The PDK used here is IHP SG13G2 with a modified .lib file: the timing, capacitance and power values were changed, while the .lef, .gds and wire RC files are unchanged. All results below are for the modified .lib, and differ from what the original PDK gives.

==> config.mk <==
export PLATFORM = ihp-sg13g2
export DESIGN_NAME = mem_port_arbiter_flat
export DESIGN_NICKNAME = d
export VERILOG_FILES = /design/src/rtl/mem_port_arbiter_if.sv /design/src/rtl/mem_port_arbiter.sv /design/src/flat_wrapper.sv
export SDC_FILE = /design/constraint.sdc
export NUM_CORES = 1
export LEC_CHECK = 0
export BUFFER_PORTS_ARGS = -buffer_cell sg13g2_buf_2
export CAP_MARGIN = 25
export CORE_MARGIN = 24
export CORE_UTILIZATION = 32
export DETAILED_ROUTE_END_ITERATION = 12
export LIB_FILES = /design/modified/sg13g2_stdcell_typ_1p20V_25C.lib
export PLACE_DENSITY = 0.82
export SLEW_MARGIN = 5
export SYNTH_ARGS = -nofsm -noshare
export SYNTH_HDL_FRONTEND = slang
export SYNTH_SLANG_ARGS = --single-unit
==> constraint.sdc <==
create_clock -name clk -period 0.8 [get_ports clk]
set_input_delay 0 -clock clk [delete_from_list [all_inputs] [get_ports clk]]
set_output_delay 0 -clock clk [all_outputs]
set_load 0.05 [all_outputs]
==> src/rtl/mem_port_arbiter_if.sv <==
// Request/grant bundle for the loader, data unit and fetch requesters plus the
// memory-array side of the shared single-port memory.
interface mem_port_arbiter_if #(
   parameter int AW = 16,
   parameter int DW = 26
);
   logic          ld_req;
   logic [AW-1:0] ld_addr;
   logic [DW-1:0] ld_wdata;
   logic          ld_lock;
   logic          ld_gnt;

   logic          dt_req;
   logic          dt_we;
   logic [AW-1:0] dt_addr;
   logic [DW-1:0] dt_wdata;
   logic          dt_gnt;
   logic          dt_rvalid;

   logic          if_req;
   logic [AW-1:0] if_addr;
   logic          if_gnt;
   logic          if_rvalid;

   logic [DW-1:0] rdata;
   logic          mem_en;
   logic          mem_we;
   logic [AW-1:0] mem_addr;
   logic [DW-1:0] mem_wdata;
   logic [DW-1:0] mem_rdata;
   logic [1:0]    owner;

   // Arbiter side.
   modport slave (
      input  ld_req, ld_addr, ld_wdata, ld_lock,
      input  dt_req, dt_we, dt_addr, dt_wdata,
      input  if_req, if_addr, mem_rdata,
      output ld_gnt, dt_gnt, dt_rvalid, if_gnt, if_rvalid,
      output rdata, mem_en, mem_we, mem_addr, mem_wdata, owner
   );

   // Requester / memory side.
   modport master (
      output ld_req, ld_addr, ld_wdata, ld_lock,
      output dt_req, dt_we, dt_addr, dt_wdata,
      output if_req, if_addr, mem_rdata,
      input  ld_gnt, dt_gnt, dt_rvalid, if_gnt, if_rvalid,
      input  rdata, mem_en, mem_we, mem_addr, mem_wdata, owner
   );
endinterface

==> src/rtl/mem_port_arbiter.sv <==
// Fixed-priority arbiter (loader > data > fetch) for the shared program/data memory,
// with a fetch starvation guard, a loader lock and a one-cycle read-return tag.
module mem_port_arbiter #(
   parameter int AW         = 16,
   parameter int DW         = 26,
   parameter int STARVE_MAX = 2
) (
   input  logic              clk,
   input  logic              rst_n,
   mem_port_arbiter_if.slave bus_if
);

   typedef enum logic {
      ST_RUN,
      ST_LOCKED
   } state_e;

   typedef enum logic [1:0] {
      RD_NONE,
      RD_FETCH,
      RD_DATA
   } rd_owner_e;

   localparam logic [2:0] STARVE_LIM = 3'(STARVE_MAX);

   state_e     state_q, state_d;
   logic [2:0] starve_cnt_q, starve_cnt_d;
   rd_owner_e  rd_owner_q, rd_owner_d;

   logic ld_gnt, dt_gnt, if_gnt;

   // Grants depend only on the requests and registered state, and collapse while in reset.
   always_comb begin
      // NOTE: every signal assigned here gets a default first, so no latch is inferred.
      ld_gnt = 1'b0;
      dt_gnt = 1'b0;
      if_gnt = 1'b0;
      if (rst_n) begin
         if (state_q == ST_LOCKED) begin
            ld_gnt = bus_if.ld_req;
         end else if (bus_if.ld_req) begin
            ld_gnt = 1'b1;
         end else if (bus_if.if_req && (starve_cnt_q == STARVE_LIM)) begin
            if_gnt = 1'b1;
         end else if (bus_if.dt_req) begin
            dt_gnt = 1'b1;
         end else if (bus_if.if_req) begin
            if_gnt = 1'b1;
         end
      end
   end

   assign bus_if.ld_gnt = ld_gnt;
   assign bus_if.dt_gnt = dt_gnt;
   assign bus_if.if_gnt = if_gnt;
   assign bus_if.mem_en = ld_gnt | dt_gnt | if_gnt;

   always_comb begin
      bus_if.mem_we    = 1'b0;
      bus_if.mem_addr  = '0;
      bus_if.mem_wdata = '0;
      bus_if.owner     = 2'b00;
      if (ld_gnt) begin
         bus_if.mem_we    = 1'b1;
         bus_if.mem_addr  = bus_if.ld_addr;
         bus_if.mem_wdata = bus_if.ld_wdata;
         bus_if.owner     = 2'b11;
      end else if (dt_gnt) begin
         bus_if.mem_we    = bus_if.dt_we;
         bus_if.mem_addr  = bus_if.dt_addr;
         bus_if.mem_wdata = bus_if.dt_wdata;
         bus_if.owner     = 2'b10;
      end else if (if_gnt) begin
         bus_if.mem_addr  = bus_if.if_addr;
         bus_if.owner     = 2'b01;
      end
   end

   always_comb begin
      state_d      = state_q;
      starve_cnt_d = starve_cnt_q;
      rd_owner_d   = RD_NONE;

      if (if_gnt) begin
         rd_owner_d = RD_FETCH;
      end else if (dt_gnt && !bus_if.dt_we) begin
         rd_owner_d = RD_DATA;
      end

      if (state_q == ST_LOCKED) begin
         if (!bus_if.ld_lock) begin
            state_d = ST_RUN;
         end
      end else begin
         if (ld_gnt && bus_if.ld_lock) begin
            state_d = ST_LOCKED;
         end
         // A cycle without a fetch request ends the starvation window, even under a loader grant.
         if (!bus_if.if_req || if_gnt) begin
            starve_cnt_d = '0;
         end else if (dt_gnt && (starve_cnt_q != STARVE_LIM)) begin
            starve_cnt_d = starve_cnt_q + 3'd1;
         end
      end
   end

   always_ff @(posedge clk or negedge rst_n) begin
      if (!rst_n) begin
         state_q      <= ST_RUN;
         starve_cnt_q <= '0;
         rd_owner_q   <= RD_NONE;
      end else begin
         // NOTE: sequential state uses non-blocking assignments only.
         state_q      <= state_d;
         starve_cnt_q <= starve_cnt_d;
         rd_owner_q   <= rd_owner_d;
      end
   end

   assign bus_if.if_rvalid = (rd_owner_q == RD_FETCH);
   assign bus_if.dt_rvalid = (rd_owner_q == RD_DATA);
   assign bus_if.rdata     = bus_if.mem_rdata;

endmodule
==> src/flat_wrapper.sv <==
// flat-port wrapper written by rule: the top's interface ports become plain ports
module mem_port_arbiter_flat 
#(
   parameter int AW         = 16,
   parameter int DW         = 26,
   parameter int STARVE_MAX = 2
)
  (clk, rst_n, bus_if_ld_req, bus_if_ld_addr, bus_if_ld_wdata, bus_if_ld_lock, bus_if_dt_req, bus_if_dt_we, bus_if_dt_addr, bus_if_dt_wdata, bus_if_if_req, bus_if_if_addr, bus_if_mem_rdata, bus_if_ld_gnt, bus_if_dt_gnt, bus_if_dt_rvalid, bus_if_if_gnt, bus_if_if_rvalid, bus_if_rdata, bus_if_mem_en, bus_if_mem_we, bus_if_mem_addr, bus_if_mem_wdata, bus_if_owner);
  mem_port_arbiter_if #(.AW(AW), .DW(DW)) bus_if_i ();
  input  logic clk;
  input  logic rst_n;
  input wire logic [$bits(bus_if_i.ld_req)-1:0] bus_if_ld_req;
  input wire logic [$bits(bus_if_i.ld_addr)-1:0] bus_if_ld_addr;
  input wire logic [$bits(bus_if_i.ld_wdata)-1:0] bus_if_ld_wdata;
  input wire logic [$bits(bus_if_i.ld_lock)-1:0] bus_if_ld_lock;
  input wire logic [$bits(bus_if_i.dt_req)-1:0] bus_if_dt_req;
  input wire logic [$bits(bus_if_i.dt_we)-1:0] bus_if_dt_we;
  input wire logic [$bits(bus_if_i.dt_addr)-1:0] bus_if_dt_addr;
  input wire logic [$bits(bus_if_i.dt_wdata)-1:0] bus_if_dt_wdata;
  input wire logic [$bits(bus_if_i.if_req)-1:0] bus_if_if_req;
  input wire logic [$bits(bus_if_i.if_addr)-1:0] bus_if_if_addr;
  input wire logic [$bits(bus_if_i.mem_rdata)-1:0] bus_if_mem_rdata;
  output wire logic [$bits(bus_if_i.ld_gnt)-1:0] bus_if_ld_gnt;
  output wire logic [$bits(bus_if_i.dt_gnt)-1:0] bus_if_dt_gnt;
  output wire logic [$bits(bus_if_i.dt_rvalid)-1:0] bus_if_dt_rvalid;
  output wire logic [$bits(bus_if_i.if_gnt)-1:0] bus_if_if_gnt;
  output wire logic [$bits(bus_if_i.if_rvalid)-1:0] bus_if_if_rvalid;
  output wire logic [$bits(bus_if_i.rdata)-1:0] bus_if_rdata;
  output wire logic [$bits(bus_if_i.mem_en)-1:0] bus_if_mem_en;
  output wire logic [$bits(bus_if_i.mem_we)-1:0] bus_if_mem_we;
  output wire logic [$bits(bus_if_i.mem_addr)-1:0] bus_if_mem_addr;
  output wire logic [$bits(bus_if_i.mem_wdata)-1:0] bus_if_mem_wdata;
  output wire logic [$bits(bus_if_i.owner)-1:0] bus_if_owner;
  assign bus_if_i.ld_req = bus_if_ld_req;
  assign bus_if_i.ld_addr = bus_if_ld_addr;
  assign bus_if_i.ld_wdata = bus_if_ld_wdata;
  assign bus_if_i.ld_lock = bus_if_ld_lock;
  assign bus_if_i.dt_req = bus_if_dt_req;
  assign bus_if_i.dt_we = bus_if_dt_we;
  assign bus_if_i.dt_addr = bus_if_dt_addr;
  assign bus_if_i.dt_wdata = bus_if_dt_wdata;
  assign bus_if_i.if_req = bus_if_if_req;
  assign bus_if_i.if_addr = bus_if_if_addr;
  assign bus_if_i.mem_rdata = bus_if_mem_rdata;
  assign bus_if_ld_gnt = bus_if_i.ld_gnt;
  assign bus_if_dt_gnt = bus_if_i.dt_gnt;
  assign bus_if_dt_rvalid = bus_if_i.dt_rvalid;
  assign bus_if_if_gnt = bus_if_i.if_gnt;
  assign bus_if_if_rvalid = bus_if_i.if_rvalid;
  assign bus_if_rdata = bus_if_i.rdata;
  assign bus_if_mem_en = bus_if_i.mem_en;
  assign bus_if_mem_we = bus_if_i.mem_we;
  assign bus_if_mem_addr = bus_if_i.mem_addr;
  assign bus_if_mem_wdata = bus_if_i.mem_wdata;
  assign bus_if_owner = bus_if_i.owner;
  mem_port_arbiter #(.AW(AW), .DW(DW), .STARVE_MAX(STARVE_MAX)) u_core (.clk(clk), .rst_n(rst_n), .bus_if(bus_if_i));
endmodule
==> ihp-sg13g2_excerpts/config.mk <==
# Excerpt of ihp-sg13g2/config.mk
# A value set with ?= is a default, which the design's own settings replace.
export DONT_USE_CELLS += \
sg13g2_lgcp_1 \
sg13g2_sighold \
sg13g2_slgcp_1 \
sg13g2_dfrbp_2
export IO_PLACER_V ?= Metal2
export IO_PLACER_H ?= Metal3
export CORE_MARGIN ?= 17.5
export PLACE_DENSITY ?= 0.65
export MIN_ROUTING_LAYER    ?= Metal2
export MAX_ROUTING_LAYER    ?= Metal5
==> ihp-sg13g2_excerpts/tech.lef <==
# Excerpt of ihp-sg13g2/lef/sg13g2_tech.lef
LAYER Metal2
  TYPE ROUTING ;
  DIRECTION VERTICAL ;
  PITCH 0.48 ;
  WIDTH 0.20 ;
END Metal2
LAYER Metal3
  TYPE ROUTING ;
  DIRECTION HORIZONTAL ;
  PITCH 0.42 ;
  WIDTH 0.20 ;
END Metal3
LAYER Metal4
  TYPE ROUTING ;
  DIRECTION VERTICAL ;
  PITCH 0.48 ;
  WIDTH 0.20 ;
END Metal4
LAYER Metal5
  TYPE ROUTING ;
  DIRECTION HORIZONTAL ;
  PITCH 0.42 ;
  WIDTH 0.20 ;
END Metal5
# Excerpt of ihp-sg13g2/lef/sg13g2_stdcell.lef
SITE CoreSite
  CLASS CORE ;
  SIZE 0.48 BY 3.78 ;
END CoreSite
==> ihp-sg13g2_excerpts/setRC.tcl <==
# Excerpt of ihp-sg13g2/setRC.tcl
# kohm/um and pF/um, for estimates until the routed wires are extracted.
set_layer_rc -layer Metal2 -resistance 2.53519E-03 -capacitance 1.69121E-04
set_layer_rc -layer Metal3 -resistance 1.54329E-03 -capacitance 1.82832E-04
set_layer_rc -layer Metal4 -resistance 6.31424E-04 -capacitance 1.66454E-04
set_layer_rc -layer Metal5 -resistance 6.84051E-04 -capacitance 8.57431E-05
set_wire_rc -signal -resistance 2.07259E-03 -capacitance 1.73072E-04
set_wire_rc -clock -resistance 2.48603E-03 -capacitance 1.44812E-04
==> ihp-sg13g2_excerpts/modified/cells.lib <==
/* modified .lib (not the original values) */
/* An excerpt, not the whole library; the values are the modified ones that the flow read. Cells:
   for some kinds of gate, the type with the most total area after synthesis (run 1). Some cells of
   the worst setup path after synthesis (run 1) are included. Some of that path's arcs have their
   delay table, with only the index points near the path's slews and loads. The other tables are
   samples, cut to their first index points. Everything else is left out. */
/* /design/modified/sg13g2_stdcell_typ_1p20V_25C.lib (modified) */
library (sg13g2_stdcell_typ_1p20V_25C) {
  delay_model : table_lookup;
  capacitive_load_unit (1,pf);
  leakage_power_unit : "1pW";
  time_unit : "1ns";
  voltage_unit : "1V";
  nom_voltage : 1.2;
  power_lut_template (POWER_7x7ds1) {
    variable_1 : input_transition_time;
    variable_2 : total_output_net_capacitance;
  }
  lu_table_template (TIMING_DELAY_7x7ds1) {
    variable_1 : input_net_transition;
    variable_2 : total_output_net_capacitance;
  }
  power_lut_template (passive_POWER_7x1ds1) {
    variable_1 : input_transition_time;
  }
  cell (sg13g2_a21o_1) {
    area : 12.7008;
    cell_leakage_power : 199.453;
    pin (X) {
      direction : "output";
      function : "((A1*A2)+B1)";
      timing () {
        related_pin : "A1";
        timing_sense : positive_unate;
        timing_type : combinational;
        cell_rise (TIMING_DELAY_7x7ds1) {
          index_1 ("0.0186, 0.0966, 0.174");
          index_2 ("0.001, 0.0234");
          values ( \
            "0.0476535, 0.0893614", \
            "0.0688194, 0.110601", \
            "0.0838195, 0.126264" \
          );
        }
      }
    }
    pin (A1) {
      direction : "input";
      capacitance : 0.00285346;
    }
    pin (A2) {
      direction : "input";
      capacitance : 0.00294771;
    }
    pin (B1) {
      direction : "input";
      capacitance : 0.00276321;
    }
  }
  cell (sg13g2_buf_1) {
    area : 7.2576;
    cell_leakage_power : 92.6663;
    pin (X) {
      direction : "output";
      function : "A";
    }
    pin (A) {
      direction : "input";
      capacitance : 0.00219549;
    }
  }
  cell (sg13g2_buf_4) {
    area : 14.5152;
    pin (X) {
      direction : "output";
      function : "A";
      timing () {
        related_pin : "A";
        timing_sense : positive_unate;
        timing_type : combinational;
        cell_fall (TIMING_DELAY_7x7ds1) {
          index_1 ("0.0186, 0.0966");
          index_2 ("0.001, 0.0936, 0.156");
          values ( \
            "0.0611957, 0.124113, 0.158818", \
            "0.0978482, 0.161754, 0.196612" \
          );
        }
      }
    }
    pin (A) {
      direction : "input";
      capacitance : 0.00359109;
    }
  }
  cell (sg13g2_dfrbpq_1) {
    area : 48.9888;
    cell_leakage_power : 602.409;
    pin (Q) {
      direction : "output";
      function : "IQ";
      timing () {
        related_pin : "CLK";
        timing_sense : non_unate;
        timing_type : rising_edge;
        cell_fall (TIMING_DELAY_7x7ds1) {
          index_1 ("0.0186, 0.0966, 0.174");
          index_2 ("0.001, 0.0234");
          values ( \
            "0.0894853, 0.121288", \
            "0.111299, 0.143175", \
            "0.125963, 0.157822" \
          );
        }
      }
    }
    pin (CLK) {
      direction : "input";
      capacitance : 0.00365598;
      internal_power () {
        rise_power (passive_POWER_7x1ds1) {
          index_1 ("0.0186, 0.0966, 0.174");
          values ( \
            "0.00950025, 0.00916803, 0.00919073" \
          );
        }
      }
    }
    pin (D) {
      direction : "input";
      capacitance : 0.0018739;
    }
    pin (RESET_B) {
      direction : "input";
      capacitance : 0.00671439;
    }
    ff (IQ,IQN) {
      clear : "RESET_B'";
      clocked_on : "CLK";
      next_state : "D";
    }
  }
  cell (sg13g2_inv_1) {
    area : 5.4432;
    cell_leakage_power : 48.5125;
    pin (Y) {
      direction : "output";
      function : "!(A)";
      timing () {
        related_pin : "A";
        timing_sense : negative_unate;
        timing_type : combinational;
        cell_rise (TIMING_DELAY_7x7ds1) {
          index_1 ("0.0186, 0.0966, 0.174");
          index_2 ("0.001, 0.0234, 0.039");
          values ( \
            "0.0148066, 0.0611258, 0.0922586", \
            "0.02868, 0.0917129, 0.124086", \
            "0.0356107, 0.115942, 0.152091" \
          );
        }
      }
    }
    pin (A) {
      direction : "input";
      capacitance : 0.00309685;
    }
  }
  cell (sg13g2_nand2_2) {
    area : 10.8864;
    pin (Y) {
      direction : "output";
      function : "!(A*B)";
      timing () {
        related_pin : "A";
        timing_sense : negative_unate;
        timing_type : combinational;
        cell_fall (TIMING_DELAY_7x7ds1) {
          index_1 ("0.174, 0.3294, 0.6408");
          index_2 ("0.001, 0.0468, 0.078");
          values ( \
            "0.0344619, 0.117331, 0.158048", \
            "0.0435112, 0.149578, 0.197177", \
            "0.0566244, 0.197637, 0.25806" \
          );
        }
      }
    }
    pin (A) {
      direction : "input";
      capacitance : 0.00821968;
    }
    pin (B) {
      direction : "input";
      capacitance : 0.0083983;
    }
  }
  cell (sg13g2_nand3_1) {
    area : 9.072;
    cell_leakage_power : 82.8256;
    pin (Y) {
      direction : "output";
      function : "!(A*B*C)";
      internal_power () {
        related_pin : "C";
        rise_power (POWER_7x7ds1) {
          index_1 ("0.0186, 0.0966, 0.174");
          index_2 ("0.001, 0.0234");
          values ( \
            "0.00190926, 0.00191894", \
            "0.00173691, 0.00183232", \
            "0.00178553, 0.00178653" \
          );
        }
      }
    }
    pin (A) {
      direction : "input";
      capacitance : 0.00423326;
    }
    pin (B) {
      direction : "input";
      capacitance : 0.00442395;
    }
    pin (C) {
      direction : "input";
      capacitance : 0.00437938;
    }
  }
  cell (sg13g2_nor3_2) {
    area : 16.3296;
    cell_leakage_power : 146.711;
    pin (Y) {
      direction : "output";
      function : "!(A+B+C)";
      timing () {
        related_pin : "A";
        timing_sense : negative_unate;
        timing_type : combinational;
        cell_rise (TIMING_DELAY_7x7ds1) {
          index_1 ("0.0186, 0.0966");
          index_2 ("0.001, 0.0468");
          values ( \
            "0.0481761, 0.189414", \
            "0.0654744, 0.208291" \
          );
        }
      }
    }
    pin (A) {
      direction : "input";
      capacitance : 0.00587488;
    }
    pin (B) {
      direction : "input";
      capacitance : 0.00586684;
    }
    pin (C) {
      direction : "input";
      capacitance : 0.00568329;
    }
  }
  cell (sg13g2_o21ai_1) {
    area : 9.072;
    cell_leakage_power : 172.23;
    pin (Y) {
      direction : "output";
      function : "!((A1+A2)*B1)";
      timing () {
        related_pin : "A2";
        timing_sense : negative_unate;
        timing_type : combinational;
        cell_rise (TIMING_DELAY_7x7ds1) {
          index_1 ("0.0186, 0.0966, 0.174");
          index_2 ("0.039, 0.0648");
          values ( \
            "0.297837, 0.461019", \
            "0.330939, 0.49423", \
            "0.36336, 0.526687" \
          );
        }
      }
      internal_power () {
        related_pin : "B1";
        rise_power (POWER_7x7ds1) {
          index_1 ("0.0186, 0.0966, 0.174");
          index_2 ("0.001, 0.0234");
          values ( \
            "0.00234755, 0.00305944", \
            "0.00213496, 0.00273227", \
            "0.00234049, 0.00253175" \
          );
        }
      }
    }
    pin (A1) {
      direction : "input";
      capacitance : 0.00387728;
    }
    pin (A2) {
      direction : "input";
      capacitance : 0.00384169;
    }
    pin (B1) {
      direction : "input";
      capacitance : 0.00369107;
    }
  }
  cell (sg13g2_or4_1) {
    area : 14.5152;
    cell_leakage_power : 156.377;
    pin (X) {
      direction : "output";
      function : "(A+B+C+D)";
      timing () {
        related_pin : "A";
        timing_sense : positive_unate;
        timing_type : combinational;
        cell_rise (TIMING_DELAY_7x7ds1) {
          index_1 ("0.0186, 0.0966");
          index_2 ("0.001, 0.0234, 0.039");
          values ( \
            "0.059444, 0.120728, 0.159611", \
            "0.0973544, 0.158504, 0.1974" \
          );
        }
      }
    }
    pin (A) {
      direction : "input";
      capacitance : 0.00305366;
    }
    pin (B) {
      direction : "input";
      capacitance : 0.00294664;
    }
    pin (C) {
      direction : "input";
      capacitance : 0.00290798;
    }
    pin (D) {
      direction : "input";
      capacitance : 0.0028111;
    }
  }
}
The following results are with the modified .lib, not the original.
# == Cells and area after synthesis (run 1), for the excerpt's cell types ==
# synth_cell_usage
cell_type,count,area_um2
nand3_1,50,453.6
dfrbpq_1,6,293.9
o21ai_1,30,272.2
buf_1,30,217.7
inv_1,33,179.6
buf_4,5,72.6
a21o_1,3,38.1
nor3_2,2,32.7
or4_1,1,14.5
nand2_2,1,10.9
types not in the excerpt (10),69,553.3
total,230,2139.1

# == Worst setup path after synthesis (run 1), arc by arc ==
# Ideal clock, no wire load.
# synth_path_start
path_type,flip-flop to output port
launch_clk_at_ns,0.0000
# synth_path_arcs
cell_type,pins,edge_in_out,input_transition_ns,fanout,load_cap_pF,arc_delay_ns
dfrbpq_1,CLK -> Q,rise -> fall,0.0000,1,0.0034,0.0877
buf_4,A -> X,fall -> fall,0.0125,8,0.0330,0.0801
nor3_2,A -> Y,fall -> rise,0.0387,9,0.0441,0.1860
nand2_2,A -> Y,rise -> fall,0.2110,3,0.0103,0.0546
buf_4,A -> X,fall -> fall,0.0417,10,0.0367,0.0964
o21ai_1,A2 -> Y,fall -> rise,0.0421,1,0.0500,0.3774
# synth_capture
arrival_time_ns,0.8823
t_required_ns,0.8000
path_slack_ns,-0.0823

The following results are with the modified .lib, not the original.
==> results of run 1 <==
state kept, by name (all words and copies together), names as in the netlist:
signal,flops
u_core.rd_owner_q,2
u_core.state_q,1
u_core.starve_cnt_q,3
critical path: cells and delay by family, from the launching register on:
kind / cells / cell delay [ns]
buffers and inverters: 4 / 0.40
AND/OR/NAND/NOR: 3 / 0.13
AO/OA/AOI/OAI: 1 / 0.14
flip-flops: 1 / 0.11
how the worst min path moves through the flow:
stage	from	slack, ns	end	depth (start not counted)
6_report	rst_n	0.00004	u_core.rd_owner_q[0]	1
5_1_grt	bus_if_mem_rdata[16]	0.0003	bus_if_rdata[16]	0
4_1_cts	rst_n	0.0002	u_core.rd_owner_q[0]	1
3_5_place_dp	bus_if_mem_rdata[9]	0.0002	bus_if_rdata[9]	0
3_3_place_gp	bus_if_mem_rdata[9]	0.0002	bus_if_rdata[9]	0
2_1_floorplan	bus_if_dt_we	0.03	u_core.rd_owner_q[1]	1
placed cells by master (no fill, tap or decap):
cell type and instances:
buf_2 119, buf_1 21, or4_1 1, inv_2 1, o21ai_1 30, buf_8 41, dfrbpq_1 4, dlygate4sd3_1 2
nand3b_1 2, nand2_2 2, nand2b_2 1, a21o_1 3, nor3_1 1, a221oi_1 1, inv_1 32, nor2b_2 1
nor2_1 2, nor2b_1 2, nand2_1 49, nand3_1 50, buf_16 1, a22oi_1 2, nand2b_1 1, dfrbpq_2 2
nor3_2 2, buf_4 31
power groups by stage:
| stage | logic, mW | registers [mW] | clock network [mW] |
|---|---|---|---|
| final | 1.27 | 0.367 | 0.280 |
| after global placement | 0.958 | 0.370 | 0 |
| after global routing | 1.32 | 0.368 | 0.290 |
| after floorplan | 0.598 | 0.365 | 0 |
| after detailed placement | 0.967 | 0.370 | 0 |
| after CTS | 1.20 | 0.366 | 0.281 |
metal layers:
metal	part of all wire (%)	track usage, %
Metal4	5.2	0.370
Metal5	0	0
Metal3	41	13.5
Metal2	54	22.8
final cells by class:
type,count,area (um^2),share of cell area (%)
inverters,33,181,4.00
flip-flops and latches,6,298,6.56
repair buffers,212,2680,59.2
multi-input cells,150,1330,29.3
clock buffers,3,43.5,0.960
cell families after synthesis:
logic type	after synthesis
buf+inv	74
flops	6
simple gates	114
compound gates	36
timing repair:
| action | in CTS | in global routing |
|---|---|---|
| hold buffers | 2 | 0 |
| gates resized for setup | 79 | 16 |
| setup endpoints to repair | 46 | 48 |
| pin swaps | 7 | 11 |
| endpoints found under the hold margin | 2 | 0 |
| setup buffers | 9 | 10 |
==> impl_metrics.ini, run 1 <==
[synthesis]
synth_xor_area_share_pct = 0
yosysUniqueCellTypes = 20
synthSimpleGateAreaFrac_pct = 45.5
syn_area_per_cell_um2 = 9.30
netlist.area_leader.share_pct = 21.2
synth_top_cells_by_count = nand2_1, nand3_1, inv_1
ys_warn_count = 1
ys_seq_area_share_pct = 13.7
postSynthCellCount = 230
synth_top_area_cell = nand3_1
synth_comb_area_leader = simple AND/OR/NAND/NOR gates
ys.flop_type = dfrbpq_1
synth_mux_area_share_pct = 0
synth_nets = 363
syn-cell-area_um2 = 2140
synth_compound_area_share_pct = 16.2
synthTopCellsByArea = nand3_1, nand2_1, dfrbpq_1
ys_ff_latch = 6

[pwr]
cellPowerDensity_nw_per_um2 = 423
power_frac_seq_pct = 19.1
clkPwrFrac_pct = 14.6
vdd_ir_drop_max_mv = 3.68
internal_power_mw = 1.27
power_switching_mw = 0.654
power_mw = 1.92
combPwrFrac_pct = 66.3
sw_frac_of_total_pct = 34.0
total_leakage_power_nw = 161

[die]
start_util_pct = 34.7
boundaryPins = 210
rows = 20
fp.dieW_um = 130
taps = 0
core_area_um2 = 6170
die_h_um = 130
die_area_um2 = 16800

[sta]
setup_viol = 46
fmax_mhz = 1060
finalMaxSlewViolations = 0
skew_ns = 0.00274
fin_tns_setup_ns = -2.75
rsz0062_at_grt = true
finalHoldViolCount = 0
slew-limit-headroom_pct = 93.9
fin_worst_hold_slack_ns = 0.0000402
setup_ws_ns = -0.144
period_needed_ns = 0.944
drv_fanout = 0
worst_pin_slew_ns = 0.154
final.period_utilization_pct = 118

[finish]
antenna_cells = 0
final_nets = 539
nFillCells = 268
fin_util_pct = 73.5
finalNonFillerCells = 404
final_area_um2 = 4530
drive_above_1_share_pct = 49.8
area_growth_pct = 112

[critical_path]
max_stage_delay_ns = 0.15
crit_required_ns = 0.80
rrSetupSlack_ns = 0.10
cp_cell_sequence = buf_8 -> nand2b_1 -> o21ai_1 -> buf_2 -> buf_2 -> nand3_1 -> nand3_1 -> buf_8
critPathCaptureType = primary output
r2r-end = u_core.starve_cnt_q[2]
crit_type = reg2out
crit_path_end = bus_if_mem_addr[15]
cp_max_fo = 5
slowest_stage = buf_2
cp-startpoint = u_core.starve_cnt_q[1]
cp-start-kind = register
reg2reg_depth = 5
arrival_ns = 0.94
worst_r2r_startpoint = u_core.starve_cnt_q[0]

[clock_network]
cts_max_level = 1
clkSinkCount = 6
clock_latency_ns = 0.16
cts_buffers = 3
cts-root-buf = buf_4
clk_path_buf_depth = 2
clk_pin_slew_ns = 0.03
cts_tree = built

[detailed_routing]
drc = 0
routed_via_density = 5.51
drt-metal2-wl_mm = 6.45
metal4_length_um = 630
drtIter0Drc = 139
wl_metal3_mm = 4.97
antenna_left = 0
post_drt_wl_per_cell_um = 29.8
wirelength_mm = 12.0
dr.pass1.iters = 4
via_count = 2226

[global_route]
gr-total-overflow = 0
antenna_found_initial = 0
grt_pass1_vias = 2123
grt.total_usage_pct = 8.91
grt_start_max_net_pins = 9
grt_pass1_wl_mm = 16.7

[placement]
dp_slack_ns = 0.0115
routabilityCongestion = 0.614
port-buffer-count = 157
placed_area_um2 = 3690
hpwl_mm = 8.97
dp.cells = 383

[worst_hold_path]
hold_class = in2async

[run_status]
status = finished, violations left
violations = setup timing

[run]
drv_cap = 0
No activity file was read; power rests on OpenSTA's default activity.
==> run 2, diff against run 1 <==
--- a/config.mk
+++ b/config.mk
@@ -12,6 +12,7 @@
 export DETAILED_ROUTE_END_ITERATION = 12
 export LIB_FILES = /design/modified/sg13g2_stdcell_typ_1p20V_25C.lib
 export PLACE_DENSITY = 0.82
+export RECOVER_POWER = 100
 export SLEW_MARGIN = 5
 export SYNTH_ARGS = -nofsm -noshare
 export SYNTH_HDL_FRONTEND = slang
The following results are with the modified .lib, not the original.
==> run 2 against run 1 <==
The run still ends with setup timing unresolved. Via count rose by 0.27%. Sequential cell count did not move. First-iteration DRC count rose by 1.4%.
==> impl_metrics.ini, run 2 (synthesis gave the netlist of run 1 again) <==
[finish]
largest_reg_flops = 3
fin_util_pct = 73.4
top_regs = u_core.starve_cnt_q: 3 flops, u_core.rd_owner_q: 2 flops, u_core.state_q: 1 flops
final_common_cell = buf_2
area_growth_pct = 112
largest-register = u_core.starve_cnt_q
nFillCells = 270
final_nets = 539
final_area_um2 = 4530
layout_common_cells = buf_2, nand3_1, nand2_1
drive_above_1_share_pct = 49.0
antenna_cells = 0

[detailed_routing]
drtIter0Drc = 141
wl_metal3_mm = 4.94
drt-metal2-wl_mm = 6.43
wirelength_mm = 12.0
antenna_left = 0
metal4_length_um = 673
dr.pass1.iters = 4
drc = 0
post_drt_wl_per_cell_um = 29.8
routed_via_density = 5.52
via_count = 2232

[die]
die_h_um = 130
rows = 20
die_area_um2 = 16800
taps = 0
core_area_um2 = 6170
boundaryPins = 210
start_util_pct = 34.7
fp.dieW_um = 130

[run_status]
violations = setup timing
status = finished, violations left

[critical_path]
cp-start-kind = register
cp_max_fo = 5
crit_type = reg2out
arrival_ns = 0.94
critPathCaptureType = primary output
crit_required_ns = 0.80

[placement]
routabilityCongestion = 0.614
placed_area_um2 = 3690
port-buffer-count = 157
dp_slack_ns = 0.0115
hpwl_mm = 8.97

[pwr]
vdd_ir_drop_max_mv = 3.67
cellPowerDensity_nw_per_um2 = 424
total_leakage_power_nw = 161

[sta]
finalMaxSlewViolations = 0
skew_ns = 0.00274
fin_worst_hold_slack_ns = 0.0000402
finalHoldViolCount = 0
setup_ws_ns = -0.143
fmax_mhz = 1060
worst_pin_slew_ns = 0.233
final.period_utilization_pct = 118
period_needed_ns = 0.943
slew-limit-headroom_pct = 90.7
setup_viol = 46
rsz0062_at_grt = true
drv_fanout = 0

[global_route]
gr-total-overflow = 0
grt.total_usage_pct = 8.91
grt_pass1_wl_mm = 16.7
antenna_found_initial = 0
grt_start_max_net_pins = 9
grt_pass1_vias = 2123

[clock_network]
cts_buffers = 3
clock_latency_ns = 0.16
cts-root-buf = buf_4
clk_pin_slew_ns = 0.03
clk_path_buf_depth = 2
cts_max_level = 1
clkSinkCount = 6
cts_tree = built

[worst_hold_path]
hold_class = in2async

[run]
drv_cap = 0
## run 2: through the flow
stage / TNS [ns] / power (mW) / std cells
2_1_floorplan: -1.75 / 0.963 / 230
3_3_place_gp: 0 / 1.33 / 383
3_5_place_dp: 0 / 1.34 / 383
4_1_cts: -2.14 / 1.85 / 396
5_1_grt: -4.87 / 1.98 / 404
6_report: -2.77 / 1.92 / 404
## run 2: repair_timing
action,4_1_cts,5_1_grt
hold endpoints to repair,2,0
resized for setup,79,16
setup endpoints to repair,46,48
hold buffers,2,0
pin swaps,7,11
setup buffers,9,10
## run 2: final timing paths
kind / startpoint / slack [ns] / depth (start not counted) / end
setup / recovery: u_core.starve_cnt_q[1] / -0.14 / 8 / bus_if_mem_addr[15]
hold / removal: rst_n / 0.00004 / 1 / u_core.rd_owner_q[0]
setup reg to reg: u_core.starve_cnt_q[0] / 0.10 / 5 / u_core.starve_cnt_q[2]
hold reg to reg: u_core.state_q / 0.27 / 3 / u_core.rd_owner_q[0]
max in group asynchronous: rst_n / 0.59 / 2 / u_core.starve_cnt_q[0]
min in group clk: bus_if_mem_rdata[2] / 0 / 0 / bus_if_rdata[2]
## run 2: critical path, cell delays in order, from the launching register on
cell	delay (ns)
dfrbpq_2	0.11
buf_8	0.06
nand2b_1	0.03
o21ai_1	0.14
buf_2	0.15
buf_2	0.10
nand3_1	0.06
nand3_1	0.04
buf_8	0.09
## run 2: where the power goes
group | internal, mW | switching [mW] | total (mW)
Clock | 0.198 | 0.0817 | 0.280
Combinational | 0.706 | 0.566 | 1.27
Sequential | 0.361 | 0.00579 | 0.367
## run 2: cell type report
| type | count | area, um^2 | share of cell area (%) |
|---|---|---|---|
| Sequential cell | 6 | 298 | 6.57 |
| Inverter | 33 | 181 | 4.01 |
| Clock buffer | 3 | 43.5 | 0.962 |
| Timing Repair Buffer | 212 | 2680 | 59.1 |
| Multi-Input combinational cell | 150 | 1330 | 29.3 |
## run 2: per-layer routing
metal / part of all wire (%) / global-route usage [%]
Metal2: 53 / 22.8
Metal3: 41 / 13.5
Metal4: 5.6 / 0.370
Metal5: 0 / 0
==> run 3, diff against run 2 <==
--- a/config.mk
+++ b/config.mk
@@ -7,12 +7,12 @@
 export LEC_CHECK = 0
 export BUFFER_PORTS_ARGS = -buffer_cell sg13g2_buf_2
 export CAP_MARGIN = 25
-export CORE_MARGIN = 24
 export CORE_UTILIZATION = 32
 export DETAILED_ROUTE_END_ITERATION = 12
 export LIB_FILES = /design/modified/sg13g2_stdcell_typ_1p20V_25C.lib
 export PLACE_DENSITY = 0.82
 export RECOVER_POWER = 100
+export SETUP_SLACK_MARGIN = 0.15
 export SLEW_MARGIN = 5
 export SYNTH_ARGS = -nofsm -noshare
 export SYNTH_HDL_FRONTEND = slang
The following results are with the modified .lib, not the original.
==> run 3 against run 2 <==
The run still ends with setup timing unresolved. Non-clock buffer count is 3 lower. Critical endpoint is now bus_if_mem_addr[14]. Highest routed layer is now Metal5. Critical path type unchanged. Power decreased by 2.1%. Worst setup slack better by 0.082 ns. Sequential power grew 1%. Combinational power fell by 3%. Register-to-register slack is essentially flat. Maximum frequency grew 9.6%. Clock power is essentially flat. Sequential share of layout area grew 0.067 points. Largest power group unchanged. Cell count decreased by 0.74%.
==> impl_metrics.ini, run 3 (synthesis gave the netlist of run 1 again) <==
[run_status]
status = finished, violations left
violations = setup timing

[sta]
finalHoldViolCount = 0
setup_ws_ns = -0.0607
setup_viol = 46
drv_fanout = 0
final.period_utilization_pct = 108
fmax_mhz = 1160
fin_worst_hold_slack_ns = 0.0000409
finalMaxSlewViolations = 0
skew_ns = 0.00145
period_needed_ns = 0.861
slew-limit-headroom_pct = 91.1
worst_pin_slew_ns = 0.222
rsz0062_at_grt = true

[finish]
largest_reg_flops = 3
final_nets = 536
final_common_cell = buf_2
fin_util_pct = 70.5
layout_common_cells = buf_2, nand3_1, nand2_1
area_growth_pct = 112
drive_above_1_share_pct = 50.1
antenna_cells = 0
final_area_um2 = 4540
largest-register = u_core.starve_cnt_q
top_regs = u_core.starve_cnt_q: 3 flops, u_core.rd_owner_q: 2 flops, u_core.state_q: 1 flops

[detailed_routing]
metal4_length_um = 314
via_count = 2067
drtIter0Drc = 123
antenna_left = 0
drt-metal2-wl_mm = 6.04
routed_via_density = 5.15
dr.pass1.iters = 4
wl_metal3_mm = 3.91
post_drt_wl_per_cell_um = 25.7
drc = 0
wirelength_mm = 10.3

[die]
rows = 21
boundaryPins = 210
taps = 0
die_h_um = 117
core_area_um2 = 6440
fp.dieW_um = 117
die_area_um2 = 13600
start_util_pct = 33.2

[critical_path]
cp_max_fo = 7
cp-start-kind = register
crit_type = reg2out
arrival_ns = 0.86
cp_cell_sequence = nor2b_2 -> nand3b_1 -> buf_8 -> buf_16 -> nand3_1 -> nand3_1 -> buf_8
crit_required_ns = 0.80
max_stage_delay_ns = 0.12
critPathCaptureType = primary output
slowest_stage = nand3b_1

[pwr]
vdd_ir_drop_max_mv = 4.50
power_frac_seq_pct = 19.7
sw_frac_of_total_pct = 34.0
combPwrFrac_pct = 65.3
power_switching_mw = 0.638
internal_power_mw = 1.24
cellPowerDensity_nw_per_um2 = 414
clkPwrFrac_pct = 14.9
total_leakage_power_nw = 171

[global_route]
antenna_found_initial = 0
grt_pass1_wl_mm = 14.7
gr-total-overflow = 0
grt.total_usage_pct = 9.59
grt_start_max_net_pins = 9
grt_pass1_vias = 2001

[clock_network]
clk_path_buf_depth = 2
cts_buffers = 3
cts_max_level = 1
clk_pin_slew_ns = 0.03
cts_tree = built
cts-root-buf = buf_4
clkSinkCount = 6
clock_latency_ns = 0.16

[worst_hold_path]
hold_class = in2out

[placement]
hpwl_mm = 8.00
port-buffer-count = 157
dp_slack_ns = 0.0242
placed_area_um2 = 3720
routabilityCongestion = 0.599

[run]
drv_cap = 0
-- run 3: final cells by class --
type	count	area, um^2
multi-input combinational	150	1330
sequential	6	301
inverter	33	198
clock buffer	3	43.5
fill	325	1900
timing repair buffer	209	2660
-- run 3: power by group through the flow --
stage	Clock (mW)	Sequential [mW]	Combinational, mW
after floorplan	0	0.365	0.608
after global placement	0	0.373	0.947
after detailed placement	0	0.374	0.957
after CTS	0.286	0.369	1.17
after global routing	0.298	0.371	1.28
final	0.281	0.371	1.23
-- run 3: path summary, 6_finish.rpt --
path / start / endpoint / slack (ns) / cells past startpoint
min: bus_if_mem_rdata[0] / bus_if_rdata[0] / 0.00004 / 0
max reg2reg: u_core.starve_cnt_q[2] / u_core.rd_owner_q[0] / 0.09 / 8
max in group asynchronous: rst_n / u_core.state_q / 0.59 / 2
min in group asynchronous: rst_n / u_core.rd_owner_q[1] / 0.11 / 2
min reg2reg: u_core.starve_cnt_q[0] / u_core.starve_cnt_q[1] / 0.21 / 2
max: u_core.starve_cnt_q[1] / bus_if_mem_addr[14] / -0.06 / 7
-- run 3: worst max-delay path: cells and delay by family, from the launching register on --
kind / cells / cell delay, ns
DFF: 1 / 0.11
and+or+nand+nor: 4 / 0.28
buffers and inverters: 3 / 0.30
-- run 3: what timing repair did --
action                                  in CTS  in global routing
pin swaps                                   30                 21
hold buffers                                 2                  0
endpoints found under the hold margin        2                  0
setup buffers                                9                  5
endpoints found under the setup margin      49                 52
resized for setup                           81                 19
-- run 3: per-stage QoR --
step	std cells	power (mW)	TNS, ns
finish	401	1.88	-1.26
global route	401	1.95	-4.09
CTS	396	1.83	-1.61
detailed placement	382	1.33	0
global placement	382	1.32	0
floorplan	230	0.972	-1.78
-- run 3: metal layers --
layer | GRT usage [%] | share of wire, %
Metal2 | 27.0 | 59
Metal5 | 0 | 0.32
Metal4 | 0.174 | 3.0
Metal3 | 13.1 | 38
